--- src/rtl/gba_link_serial_if.sv ---
// Core-side control bundle for the GBA link serial engine.
// master modport = core logic issuing transfers, slave modport = the engine.
interface gba_link_serial_if #(
  parameter int DATA_WIDTH = 8
);
  logic                  enable;
  logic                  start;
  logic                  is_master;
  logic                  abort;
  logic [DATA_WIDTH-1:0] tx_data;
  logic [DATA_WIDTH-1:0] rx_data;
  logic                  busy;
  logic                  done;
  logic                  timeout_err;

  modport master (
    output enable, start, is_master, abort, tx_data,
    input  rx_data, busy, done, timeout_err
  );

  modport slave (
    input  enable, start, is_master, abort, tx_data,
    output rx_data, busy, done, timeout_err
  );
endinterface

--- src/rtl/gba_link_serial.sv ---
// GBA link-port normal-mode serial engine: MSB-first shift over SCK/SI/SO,
// acting as SCK master (divided clk) or SCK slave (synchronised pin).
//   state  | meaning
//   IDLE   | pins idle high, waiting for start & enable
//   MASTER | driving SCK, shifting on internal edges
//   SLAVE  | following external SCK, watchdog armed after first edge
//   DONE   | one-cycle completion, done pulse
module gba_link_serial #(
  parameter int DATA_WIDTH  = 8,
  parameter int CLK_DIV     = 16,
  parameter int SYNC_STAGES = 2,
  parameter int TIMEOUT     = 4096
) (
  input  logic               clk,
  input  logic               reset_n,
  gba_link_serial_if.slave   core,
  input  logic               sck_from_gba,
  output logic               sck_to_gba,
  output logic               sck_is_to_gba,
  input  logic               si_from_gba,
  output logic               si_is_to_gba,
  output logic               so_to_gba,
  output logic               so_is_to_gba
);
  localparam int PW = $clog2(CLK_DIV + 1);
  localparam int CW = $clog2(DATA_WIDTH + 1);
  localparam int WW = $clog2(TIMEOUT + 1);
  localparam logic [PW-1:0] PHASE_TOP = PW'(CLK_DIV - 1);
  localparam logic [CW-1:0] LAST_BIT  = CW'(DATA_WIDTH - 1);
  localparam logic [WW-1:0] WD_TOP    = WW'(TIMEOUT - 1);

  typedef enum logic [1:0] {IDLE, MASTER, SLAVE, DONE} state_t;

  state_t                  state, state_nxt;
  logic [DATA_WIDTH-1:0]   sr, rx_q, sr_shift;
  logic [CW-1:0]           bit_cnt;
  logic [PW-1:0]           phase;
  logic [WW-1:0]           wd;
  logic                    started, sck_q, so_q, so_en_q, timeout_q, sck_prev;
  logic [SYNC_STAGES-1:0]  sck_sync, si_sync;
  logic                    sck_s, si_s, s_fall, s_rise, last, stop;
  logic                    load, do_fall, do_rise, wd_hit;

  assign sck_s    = sck_sync[SYNC_STAGES-1];
  assign si_s     = si_sync[SYNC_STAGES-1];
  assign s_fall   = sck_prev & ~sck_s;
  assign s_rise   = ~sck_prev & sck_s;
  assign sr_shift = {sr[DATA_WIDTH-2:0], si_s};
  assign last     = (bit_cnt == LAST_BIT);
  assign stop     = core.abort | ~core.enable;

  always_ff @(posedge clk) begin
    if (!reset_n) state <= IDLE;
    else          state <= state_nxt;
  end

  // abort/disable is checked first so it wins over a completing edge
  always_comb begin
    state_nxt = state;
    load      = 1'b0;
    do_fall   = 1'b0;
    do_rise   = 1'b0;
    wd_hit    = 1'b0;
    case (state)
      IDLE: begin
        if (core.start && core.enable) begin
          load      = 1'b1;
          state_nxt = core.is_master ? MASTER : SLAVE;
        end
      end
      MASTER: begin
        if (stop) state_nxt = IDLE;
        else if (phase == '0) begin
          if (sck_q) do_fall = 1'b1;
          else begin
            do_rise = 1'b1;
            if (last) state_nxt = DONE;
          end
        end
      end
      SLAVE: begin
        if (stop) state_nxt = IDLE;
        else if (s_fall) do_fall = 1'b1;
        else if (s_rise) begin
          do_rise = 1'b1;
          if (last) state_nxt = DONE;
        end else if (started && wd == '0) begin
          wd_hit    = 1'b1;
          state_nxt = IDLE;
        end
      end
      DONE:    state_nxt = IDLE;
      default: state_nxt = IDLE;
    endcase
  end

  always_ff @(posedge clk) begin
    if (!reset_n) begin
      sr        <= '0;
      rx_q      <= '0;
      bit_cnt   <= '0;
      phase     <= '0;
      wd        <= '0;
      started   <= 1'b0;
      sck_q     <= 1'b1;
      so_q      <= 1'b1;
      so_en_q   <= 1'b0;
      timeout_q <= 1'b0;
      sck_prev  <= 1'b1;
      sck_sync  <= '1;
      si_sync   <= '1;
    end else begin
      sck_sync  <= {sck_sync[SYNC_STAGES-2:0], sck_from_gba};
      si_sync   <= {si_sync[SYNC_STAGES-2:0], si_from_gba};
      sck_prev  <= sck_s;
      so_en_q   <= core.enable;
      timeout_q <= wd_hit;
      if (load) begin
        sr      <= core.tx_data;
        bit_cnt <= '0;
        phase   <= PHASE_TOP;
        wd      <= WD_TOP;
        started <= 1'b0;
      end
      if (state == MASTER) phase <= (phase == '0) ? PHASE_TOP : phase - 1'b1;
      // watchdog only runs once the external master has produced an edge
      if (state == SLAVE) begin
        if (s_fall || s_rise) begin
          started <= 1'b1;
          wd      <= WD_TOP;
        end else if (started && wd != '0) begin
          wd <= wd - 1'b1;
        end
      end
      if (do_fall) begin
        so_q <= sr[DATA_WIDTH-1];
        if (state == MASTER) sck_q <= 1'b0;
      end
      if (do_rise) begin
        sr      <= sr_shift;
        bit_cnt <= bit_cnt + 1'b1;
        if (state == MASTER) sck_q <= 1'b1;
        if (last) rx_q <= sr_shift;
      end
      if (state_nxt == IDLE) begin
        sck_q <= 1'b1;
        so_q  <= 1'b1;
      end
    end
  end

  assign core.busy        = (state == MASTER) || (state == SLAVE);
  assign core.done        = (state == DONE);
  assign core.timeout_err = timeout_q;
  assign core.rx_data     = rx_q;
  assign sck_to_gba       = sck_q;
  assign sck_is_to_gba    = (state == MASTER) && core.enable;
  assign si_is_to_gba     = 1'b0;
  assign so_to_gba        = so_q;
  assign so_is_to_gba     = so_en_q;
endmodule
--- src/flat_wrapper.sv ---
// flat-port wrapper written by rule: the top's interface ports become plain ports
module gba_link_serial_flat 
#(
  parameter int DATA_WIDTH  = 8,
  parameter int CLK_DIV     = 16,
  parameter int SYNC_STAGES = 2,
  parameter int TIMEOUT     = 4096
)
  (clk, reset_n, sck_from_gba, sck_to_gba, sck_is_to_gba, si_from_gba, si_is_to_gba, so_to_gba, so_is_to_gba, core_enable, core_start, core_is_master, core_abort, core_tx_data, core_rx_data, core_busy, core_done, core_timeout_err);
  gba_link_serial_if #(.DATA_WIDTH(DATA_WIDTH)) core_i ();
  input  logic clk;
  input  logic reset_n;
  input  logic sck_from_gba;
  output logic sck_to_gba;
  output logic sck_is_to_gba;
  input  logic si_from_gba;
  output logic si_is_to_gba;
  output logic so_to_gba;
  output logic so_is_to_gba;
  input wire logic [$bits(core_i.enable)-1:0] core_enable;
  input wire logic [$bits(core_i.start)-1:0] core_start;
  input wire logic [$bits(core_i.is_master)-1:0] core_is_master;
  input wire logic [$bits(core_i.abort)-1:0] core_abort;
  input wire logic [$bits(core_i.tx_data)-1:0] core_tx_data;
  output wire logic [$bits(core_i.rx_data)-1:0] core_rx_data;
  output wire logic [$bits(core_i.busy)-1:0] core_busy;
  output wire logic [$bits(core_i.done)-1:0] core_done;
  output wire logic [$bits(core_i.timeout_err)-1:0] core_timeout_err;
  assign core_i.enable = core_enable;
  assign core_i.start = core_start;
  assign core_i.is_master = core_is_master;
  assign core_i.abort = core_abort;
  assign core_i.tx_data = core_tx_data;
  assign core_rx_data = core_i.rx_data;
  assign core_busy = core_i.busy;
  assign core_done = core_i.done;
  assign core_timeout_err = core_i.timeout_err;
  gba_link_serial #(.DATA_WIDTH(DATA_WIDTH), .CLK_DIV(CLK_DIV), .SYNC_STAGES(SYNC_STAGES), .TIMEOUT(TIMEOUT)) u_core (.clk(clk), .reset_n(reset_n), .core(core_i), .sck_from_gba(sck_from_gba), .sck_to_gba(sck_to_gba), .sck_is_to_gba(sck_is_to_gba), .si_from_gba(si_from_gba), .si_is_to_gba(si_is_to_gba), .so_to_gba(so_to_gba), .so_is_to_gba(so_is_to_gba));
endmodule
--- config.mk ---
export PLATFORM = ihp-sg13g2
export DESIGN_NAME = gba_link_serial_flat
export DESIGN_NICKNAME = d
export VERILOG_FILES = /design/src/rtl/gba_link_serial_if.sv /design/src/rtl/gba_link_serial.sv /design/src/flat_wrapper.sv
export SDC_FILE = /design/constraint.sdc
export NUM_CORES = 1
export LEC_CHECK = 0
export BUFFER_PORTS_ARGS = -buffer_cell sg13g2_buf_2
export CORE_MARGIN = 22
export CORE_UTILIZATION = 40
export CTS_CLUSTER_DIAMETER = 50
export DETAILED_ROUTE_END_ITERATION = 10
export PLACE_DENSITY = 0.69
export SLEW_MARGIN = 10
export SYNTH_ARGS = -nofsm -noshare
export SYNTH_HDL_FRONTEND = slang
export SYNTH_SLANG_ARGS = --single-unit
--- constraint.sdc ---
create_clock -name clk -period 1.4 [get_ports clk]
set_input_delay 0.28 -clock clk [delete_from_list [all_inputs] [get_ports clk]]
set_output_delay 0.28 -clock clk [all_outputs]
set_load 0.01 [all_outputs]
==> results.json, run 1 <==
{
  "status": "finished clean",
  "skew_ns": 0.00387,
  "hold_depth": 2,
  "wl_metal4_um": 180,
  "crit_path_start": "u_core.phase[1]",
  "wl_metal2_um": 4870,
  "grt_pass1_wl_um": 14500,
  "grt_util_all_layers_pct": 5.25,
  "synth_area_leaders": "dfrbpq_1, o21ai_1, a21oi_1",
  "design.core.area_um2": 12200,
  "dr.first_iter.drc_count": 152,
  "yosys_warnings": 1,
  "die_x_um": 156,
  "crit_required_ns": 1.51,
  "wl_metal3_um": 3800,
  "fillers": 761,
  "worstSkewPairLatency_ns": 0.24,
  "cts_buffer_depth": 2,
  "clk_pin_slew_ns": 0.05,
  "crit_top_cell": "buf_1",
  "critPathMaxStageDelay_ns": 0.24,
  "ys_ff_latch": 50,
  "ys_seq_area_share_pct": 48.9,
  "grt_pass1_vias": 2378,
  "die_h_um": 156,
  "crit_family": "simple AND/OR/NAND/NOR gates",
  "synth.distinct_cells": 37,
  "synth_comb_area_leader": "simple AND/OR/NAND/NOR gates",
  "ios": 32,
  "core.rowCount": 29,
  "muxShareOfSynthArea_pct": 3.62,
  "grt_max_degree": 9,
  "rrSetupSlack_ns": 0.09,
  "cp.depth": 7,
  "hold_start": "si_from_gba",
  "io_buffers": 30,
  "path_buf_inv": 2,
  "cap_violations": 0,
  "period_minus_slack_ns": 1.31,
  "cts_made_buffers": 9,
  "hold_violations": 0,
  "p_per_area_nw_per_um2": 481,
  "slowest_stage": "or4_1",
  "synthXorXnorAreaFrac_pct": 2.32,
  "place_hpwl_um": 6850,
  "yosysTopAreaCell": "dfrbpq_1",
  "overflow": 0,
  "antenna_found_initial": 0,
  "clock-sinks": 50,
  "synth_simple_gate_area_share_pct": 27.1,
  "synth_compound_area_share_pct": 11.6,
  "path_cells": "or4_1, nor4_2, a21o_1, buf_1, buf_1, nand2b_1, a21oi_1",
  "mostFrequentLayoutCell": "tiehi",
  "fin_crit_sh_pct": 93.6,
  "crit_path_end_kind": "register",
  "holdPathEnd": "u_core.si_sync[0]",
  "p_total_uw": 2800,
  "cts_tree": "built",
  "worstSetupPathType": "reg2reg",
  "final_cell_mix": "tiehi, dfrbpq_1, buf_2, nor2_1, o21ai_1",
  "finalMaxSlewViolations": 0,
  "tns_ns": 0,
  "final-setup-viol-count": 0,
  "cts_max_level": 3,
  "start_kind": "register",
  "diodes": 0,
  "drt-total-wl_um": 8860,
  "ant_nets": 0,
  "rsz0062_at_grt": "false",
  "area_delta_synth_final_pct": 16.4,
  "start_util_pct": 41.0,
  "cp_max_fo": 5,
  "drtPass1Iterations": 4,
  "irDropWorstVdd_mv": 3.47,
  "r2r-start": "u_core.phase[1]",
  "dieArea_um2": 24300,
  "reg2regPathDepth": 7,
  "synth_area_um2": 5010,
  "yosysTopAreaCellShare_pct": 48.9,
  "drive_above_1_share_pct": 15.4,
  "drv_fanout": 0,
  "drc": 0,
  "relSlewSlack_pct": 89.1,
  "syn_inst": 302,
  "routedWlPerCell_um": 21.6,
  "vias": 2330,
  "finalNetCount": 422,
  "gp_congestion": 0.481,
  "cts-root-buf": "buf_4",
  "syn_avg_cell_area_um2": 16.6,
  "cp.arrival_ns": 1.42,
  "fmax_ghz": 0.763,
  "vias_per_cell": 5.68,
  "worstHoldPathType": "in2reg",
  "reg2reg_to": "u_core.bit_cnt[0]",
  "tapCellCount": 0,
  "p_leak_uw": 0.415,
  "worst_pin_slew_ns": 0.273
}
-- Yosys cell counts --
library cell / instances
tielo: 1
nor2_2: 1
buf_16: 1
tiehi: 1
buf_1: 7
or2_2: 1
nand2b_1: 11
nor3_2: 8
o21ai_1: 29
nor4_2: 1
a21o_1: 2
nand4_1: 2
buf_8: 4
nor4_1: 9
or3_1: 2
buf_4: 1
nor3_1: 9
nor2_1: 32
a221oi_1: 1
xor2_1: 4
nand3_1: 24
a21oi_2: 3
and2_1: 8
or4_1: 5
or2_1: 6
and4_1: 1
nand2b_2: 1
nand2_1: 12
xnor2_1: 4
a21oi_1: 26
dfrbpq_1: 50
and3_1: 1
inv_1: 13
mux2_1: 10
nor2b_1: 6
buf_2: 3
nand3b_1: 2
-- report_power, final --
part	total, uW	switching, uW	internal (uW)
Clock	572	322	250
Combinational	226	128	97.9
Sequential	2010	34.2	1970
Total	2800	484	2320
-- flip-flops by register name, summed over array words and instances, names as in the netlist, 2 cells and up --
name	cells
u_core.sr	8
u_core.si_sync	2
u_core.bit_cnt	4
u_core.phase	5
u_core.core.rx_data	8
u_core.state	2
u_core.wd	13
u_core.sck_sync	2
-- stage by stage --
step	instances	utilization [%]	instance area, um^2	hold slack, ns	setup slack (ns)
after floorplan	351	-	5360	0.253	0.179
after global placement	390	45.8	5590	0.263	0.0995
after detailed placement	390	45.8	5590	0.260	0.0297
after CTS	405	47.1	5750	0.182	0.0363
after global routing	410	47.7	5830	0.170	0.00559
final	410	47.7	5830	0.198	0.0892
-- layout make-up --
type / instances / area (um^2) / area share (%)
inverters: 13 / 70.8 / 1.21
clock buffers: 9 / 131 / 2.24
multi-input cells: 221 / 2260 / 38.7
clock inverters: 6 / 32.7 / 0.560
tie cells: 51 / 370 / 6.35
flip-flops and latches: 50 / 2450 / 42.1
repair buffers: 60 / 517 / 8.87
-- cells by family after synthesis --
logic type,count (synthesis)
AND/OR/NAND/NOR,142
flip-flops,50
other,2
multiplexers,10
buffers and inverters,29
AO/OA/AOI/OAI,61
XOR/XNOR,8
-- layer usage --
layer | GRT usage [%] | share of wire [%]
Metal2 | 14.0 | 55
Metal4 | 0.0574 | 2.0
Metal3 | 7.71 | 43
Metal5 | 0 | 0
-- how the worst max path moves through the flow --
stage | endpoint | slack (ns)
final | u_core.bit_cnt[0] | 0.09
after global routing | u_core.bit_cnt[0] | 0.006
after CTS | u_core.core.rx_data[3] | 0.04
after detailed placement | u_core.core.rx_data[3] | 0.03
after global placement | u_core.core.rx_data[4] | 0.1
after floorplan | u_core.bit_cnt[2] | 0.18
-- repair_timing --
action / 4_1_cts / 5_1_grt
setup buffers: 0 / 5
hold buffers: 0 / 0
setup endpoints to repair: 0 / 13
gates resized for setup: 0 / 7
endpoints found under the hold margin: 0 / 0
Note: power is estimated with default switching activity, not from simulation.
==> run 2, diff against run 1 <==
--- a/config.mk
+++ b/config.mk
@@ -10,8 +10,10 @@
 export CORE_UTILIZATION = 40
 export CTS_CLUSTER_DIAMETER = 50
 export DETAILED_ROUTE_END_ITERATION = 10
+export GPL_TIMING_DRIVEN = 0
 export PLACE_DENSITY = 0.69
 export SLEW_MARGIN = 10
 export SYNTH_ARGS = -nofsm -noshare
 export SYNTH_HDL_FRONTEND = slang
 export SYNTH_SLANG_ARGS = --single-unit
+export TNS_END_PERCENT = 5
==> run 2 against run 1 <==
Net effect: sequential share of layout area down 2.7 points; combinational power up 8%; via count up 2.2%; die area unchanged; sequential cell count unchanged; first-iteration DRC count down 9.2%; highest routed layer unchanged.
==> results.json, run 2 (synthesis gave the netlist of run 1 again) <==
{
  "final_cell_mix": "tiehi, dfrbpq_1, buf_2, o21ai_1, buf_1",
  "design.core.area_um2": 12200,
  "grt_util_all_layers_pct": 5.54,
  "worst_slack_ns": 0.0512,
  "drive_above_1_share_pct": 19.7,
  "place_hpwl_um": 7300,
  "mostFrequentLayoutCell": "tiehi",
  "preCtsSetupSlack_ns": -0.595,
  "fin_crit_sh_pct": 96.3,
  "vias": 2381,
  "rsz0062_at_grt": "true",
  "overflow": 0,
  "cts_max_level": 3,
  "grt_busiest_layer": "Metal2",
  "relSlewSlack_pct": 88.5,
  "fin_cells": 427,
  "use_metal2_pct": 15.0,
  "cap_violations": 0,
  "grt_max_degree": 9,
  "gp_congestion": 0.480,
  "area_delta_synth_final_pct": 24.6,
  "crit_path_end_kind": "register",
  "cp.arrival_ns": 1.46,
  "cts_tree": "built",
  "cts_made_buffers": 9,
  "worstSetupPathType": "reg2reg",
  "drt-total-wl_um": 9800,
  "grt_pass1_wl_um": 15200,
  "dp_cells": 395,
  "drv_fanout": 0,
  "r2r-start": "u_core.state[1]",
  "grt_pass1_vias": 2374,
  "finalNetCount": 439,
  "final-setup-viol-count": 0,
  "p_total_uw": 2820,
  "crit_required_ns": 1.52,
  "die_x_um": 156,
  "dieArea_um2": 24300,
  "rrSetupSlack_ns": 0.05,
  "cp-endpoint": "u_core.so_to_gba",
  "io_buffers": 30,
  "tapCellCount": 0,
  "worst_pin_slew_ns": 0.288,
  "p_leak_uw": 0.404,
  "diodes": 0,
  "clock-sinks": 50,
  "period_minus_slack_ns": 1.35,
  "p_per_area_nw_per_um2": 453,
  "reg2regPathDepth": 10,
  "grt_use_metal3_pct": 7.93,
  "reg2reg_to": "u_core.so_to_gba",
  "cts-root-buf": "buf_4",
  "dr.first_iter.drc_count": 138,
  "finalMaxSlewViolations": 0,
  "ios": 32,
  "clk_pin_slew_ns": 0.05,
  "start_kind": "register",
  "worstHoldPathType": "in2reg",
  "worstSkewPairLatency_ns": 0.23,
  "die_h_um": 156,
  "fmax_ghz": 0.741,
  "irDropWorstVdd_mv": 4.67,
  "hold_violations": 0,
  "ant_nets": 0,
  "status": "finished clean",
  "cp_max_fo": 8,
  "drc": 0,
  "core.rowCount": 29,
  "largest_register_ffs": 13,
  "skew_ns": 0.00385,
  "crit_path_start": "u_core.state[1]",
  "regMostFlops": "u_core.wd",
  "start_util_pct": 41.0,
  "drtPass1Iterations": 4,
  "cts_buffer_depth": 2,
  "vias_per_cell": 5.58,
  "antenna_found_initial": 0,
  "use_metal4_pct": 0.134,
  "routedWlPerCell_um": 22.9
}
[run 2: cell types whose count changed in the layout (fill, tap and decap cells not counted), sizes merged]
| cell | before | now |
|---|---|---|
| buf | 69 | 86 |
[run 2: report_power, final]
group | internal (uW) | total [uW] | switching (uW)
logic | 110 | 243 | 132
clock network | 250 | 576 | 326
registers | 1970 | 2010 | 34.0
[run 2: layer usage]
layer   wire length, um  vias up  part of all wire (%)
Metal5                0        -                     0
Metal2             5300     1017                    54
Metal3             3980       86                    41
Metal1                -     1278                     -
Metal4              520        0                   5.3
[run 2: worst min-delay path by stage]
stage,cells past startpoint,to,startpoint,slack (ns)
detailed placement,1,u_core.si_sync[1],u_core.si_sync[0],0.26
global placement,1,u_core.si_sync[1],u_core.si_sync[0],0.26
floorplan,1,u_core.sck_sync[1],u_core.sck_sync[0],0.25
finish,2,u_core.sck_sync[0],sck_from_gba,0.20
CTS,2,u_core.sck_sync[0],sck_from_gba,0.19
global route,2,u_core.sck_sync[0],sck_from_gba,0.18
[run 2: through the flow]
stage / setup TNS [ns] / utilization [%] / hold WS [ns] / cell area [um^2]
CTS: -0.0104 / 49.7 / 0.190 / 6070
global placement: 0 / 46.2 / 0.257 / 5630
floorplan: 0 / - / 0.253 / 5360
detailed placement: -10.32 / 47.0 / 0.260 / 5740
global route: -0.178 / 51.1 / 0.177 / 6240
finish: 0 / 51.1 / 0.200 / 6240
[run 2: worst max-delay path, cell delays in order (launching register included)]
cell and delay, ns:
dfrbpq_1 0.19, buf_8 0.08, buf_16 0.07, nand2b_2 0.12, nor4_2 0.18, buf_2 0.14
buf_1 0.09, buf_1 0.09, a21oi_1 0.08, mux2_1 0.15, o21ai_1 0.05
[run 2: repair_timing]
item,CTS,global route
pin swaps,5,19
hold buffers,0,0
setup endpoints to repair,33,28
gates resized for setup,18,20
setup buffers,13,7
[run 2: cell type report]
class / instances / area (um^2)
Timing Repair Buffer: 62 / 682
Buffer: 15 / 218
Sequential cell: 50 / 2450
Clock buffer: 9 / 131
Clock inverter: 6 / 32.7
Multi-Input combinational cell: 221 / 2280
Inverter: 13 / 70.8
Tie cell: 51 / 370
Fill cell: 716 / 5970
==> run 3, diff against run 2 <==
==> constraint.sdc (replaced) <==
create_clock -name clk -period 1.75 [get_ports clk]
set_input_delay 0.35 -clock clk [delete_from_list [all_inputs] [get_ports clk]]
set_output_delay 0.35 -clock clk [all_outputs]
set_load 0.01 [all_outputs]
==> run 3 against run 2 <==
Net effect: routed wire length down 4.7%; non-clock buffer count down 15; sequential cell count is the same; clock power fell by 20%; register-to-register slack improved by 0.06 ns; clock skew is 0.00076 ns higher; combinational power fell by 25%; final area shrank 4.9%; worst setup slack improved by 0.058 ns; worst hold slack better by 0.070 ns; fmax shrank 18%; critical path type unchanged.
==> results.json, run 3 (synthesis gave the netlist of run 1 again) <==
{
  "ios": 32,
  "cts_max_level": 3,
  "holdPathEnd": "u_core.sck_sync[0]",
  "vias_per_cell": 5.58,
  "routedWlPerCell_um": 22.7,
  "antenna_found_initial": 0,
  "dieArea_um2": 24300,
  "drv_fanout": 0,
  "wl_metal3_um": 3850,
  "core.rowCount": 29,
  "die_x_um": 156,
  "reg2regPathDepth": 11,
  "hold_depth": 2,
  "worstSkewPairLatency_ns": 0.24,
  "grt_util_all_layers_pct": 5.38,
  "fillers": 743,
  "final-setup-viol-count": 0,
  "gp_congestion": 0.480,
  "p_leak_uw": 0.414,
  "start_util_pct": 41.0,
  "relSlewSlack_pct": 88.7,
  "drtPass1Iterations": 4,
  "netSwitchingFraction_pct": 17.4,
  "crit_top_cell": "buf_2",
  "hold_violations": 0,
  "grt_max_degree": 9,
  "crit_required_ns": 1.85,
  "r2r-start": "u_core.state[0]",
  "clk_pin_slew_ns": 0.05,
  "fin_cells": 412,
  "area_delta_synth_final_pct": 18.5,
  "path_cells": "buf_4, buf_1, nand2b_1, nor4_2, a21o_1, buf_8, buf_2, buf_16, buf_2, nor2_1, nor3_2",
  "slowest_stage": "dfrbpq_1",
  "drt-total-wl_um": 9330,
  "cts-root-buf": "buf_4",
  "overflow": 0,
  "cts_made_buffers": 9,
  "regMostFlops": "u_core.wd",
  "worstSetupPathType": "reg2reg",
  "dp_cells": 395,
  "p_per_area_nw_per_um2": 379,
  "vias": 2297,
  "grt_pass1_wl_um": 14800,
  "dr.first_iter.drc_count": 124,
  "rrSetupSlack_ns": 0.11,
  "cp_max_fo": 8,
  "period_minus_slack_ns": 1.64,
  "finalNetCount": 424,
  "cts_buffer_depth": 2,
  "drive_above_1_share_pct": 16.3,
  "net-switching-power_uw": 391,
  "io_buffers": 30,
  "fin_crit_sh_pct": 93.7,
  "critPathMaxStageDelay_ns": 0.19,
  "drc": 0,
  "crit_path_end_kind": "register",
  "wl_metal2_um": 5240,
  "die_h_um": 156,
  "place_hpwl_um": 7300,
  "wl_metal4_um": 247,
  "comb_power_share_pct": 8.2,
  "p_seq_share_pct": 71.3,
  "rsz0062_at_grt": "false",
  "status": "finished clean",
  "cts_tree": "built",
  "hold_start": "sck_from_gba",
  "grt_pass1_vias": 2313,
  "worstHoldPathType": "in2reg",
  "irDropWorstVdd_mv": 3.78,
  "clockPowerShare_pct": 20.5,
  "reg2reg_to": "u_core.sr[5]",
  "tapCellCount": 0,
  "finalMaxSlewViolations": 0,
  "skew_ns": 0.00461,
  "diodes": 0,
  "start_kind": "register",
  "final_cell_mix": "dfrbpq_1, tiehi, buf_2, nor2_1, o21ai_1",
  "clock-sinks": 50,
  "cap_violations": 0,
  "worst_pin_slew_ns": 0.284,
  "worst_slack_ns": 0.109,
  "intPower_uw": 1860,
  "design.core.area_um2": 12200,
  "largest_register_ffs": 13,
  "preCtsSetupSlack_ns": -0.245,
  "ant_nets": 0,
  "fmax_ghz": 0.610,
  "cp.arrival_ns": 1.74
}
-- run 3: worst max-delay path by stage --
| stage | slack (ns) | start | end | depth (start not counted) |
|---|---|---|---|---|
| 5_1_grt | 0.007 | u_core.state[0] | u_core.sr[5] | 11 |
| 2_1_floorplan | 0.53 | u_core.phase[0] | u_core.bit_cnt[2] | 7 |
| 4_1_cts | 0.02 | u_core.state[1] | u_core.wd[9] | 10 |
| 6_report | 0.11 | u_core.state[0] | u_core.sr[5] | 11 |
| 3_3_place_gp | 0.33 | core_enable | u_core.sr[4] | 7 |
| 3_5_place_dp | -0.25 | u_core.state[1] | u_core.sr[5] | 11 |
-- run 3: final cells by class --
class                      count  area (um^2)  area share, %
buffer                        16          232           3.92
clock buffer                   9          131           2.20
clock inverter                 6         32.7          0.551
inverter                      13         70.8           1.19
multi-input combinational    221         2250           38.0
sequential                    50         2450           41.3
tie                           51          370           6.24
timing repair buffer          46          392           6.61
-- run 3: repair_timing --
item / 4_1_cts / 5_1_grt
gates resized for setup: 2 / 2
pin swaps: 1 / 0
hold buffers: 0 / 0
endpoints found under the setup margin: 9 / 16
setup buffers: 2 / 0
hold endpoints to repair: 0 / 0
-- run 3: metrics by stage --
step	util [%]	cell area, um^2	hold slack [ns]	total power, uW	setup TNS, ns
2_1_floorplan	-	5360	0.253	1750	0
3_3_place_gp	46.2	5630	0.257	1790	0
3_5_place_dp	47.0	5740	0.260	1800	-1.80
4_1_cts	48.5	5930	0.260	2260	0
5_1_grt	48.6	5930	0.247	2330	0
6_report	48.6	5930	0.269	2250	0
-- run 3: power groups by stage --
stage / clock network [uW] / registers [uW] / logic, uW
floorplan: 0 / 1620 / 133
global placement: 0 / 1620 / 172
detailed placement: 0 / 1620 / 180
CTS: 480 / 1600 / 181
global route: 522 / 1600 / 205
finish: 462 / 1600 / 183
-- run 3: worst max-delay path: cells and delay by family (launching register included) --
family / cells / cell delay [ns]
and+or+nand+nor: 4 / 0.46
buffers and inverters: 6 / 0.70
DFF: 1 / 0.19
AOI/OAI and AO/OA: 1 / 0.17
-- run 3: per-layer routing --
layer | vias up | GRT usage (%) | part of all wire [%]
Metal4 | 0 | 0 | 2.6
Metal5 | - | 0 | 0
Metal1 | 1250 | - | -
Metal2 | 992 | 14.4 | 56
Metal3 | 55 | 7.93 | 41
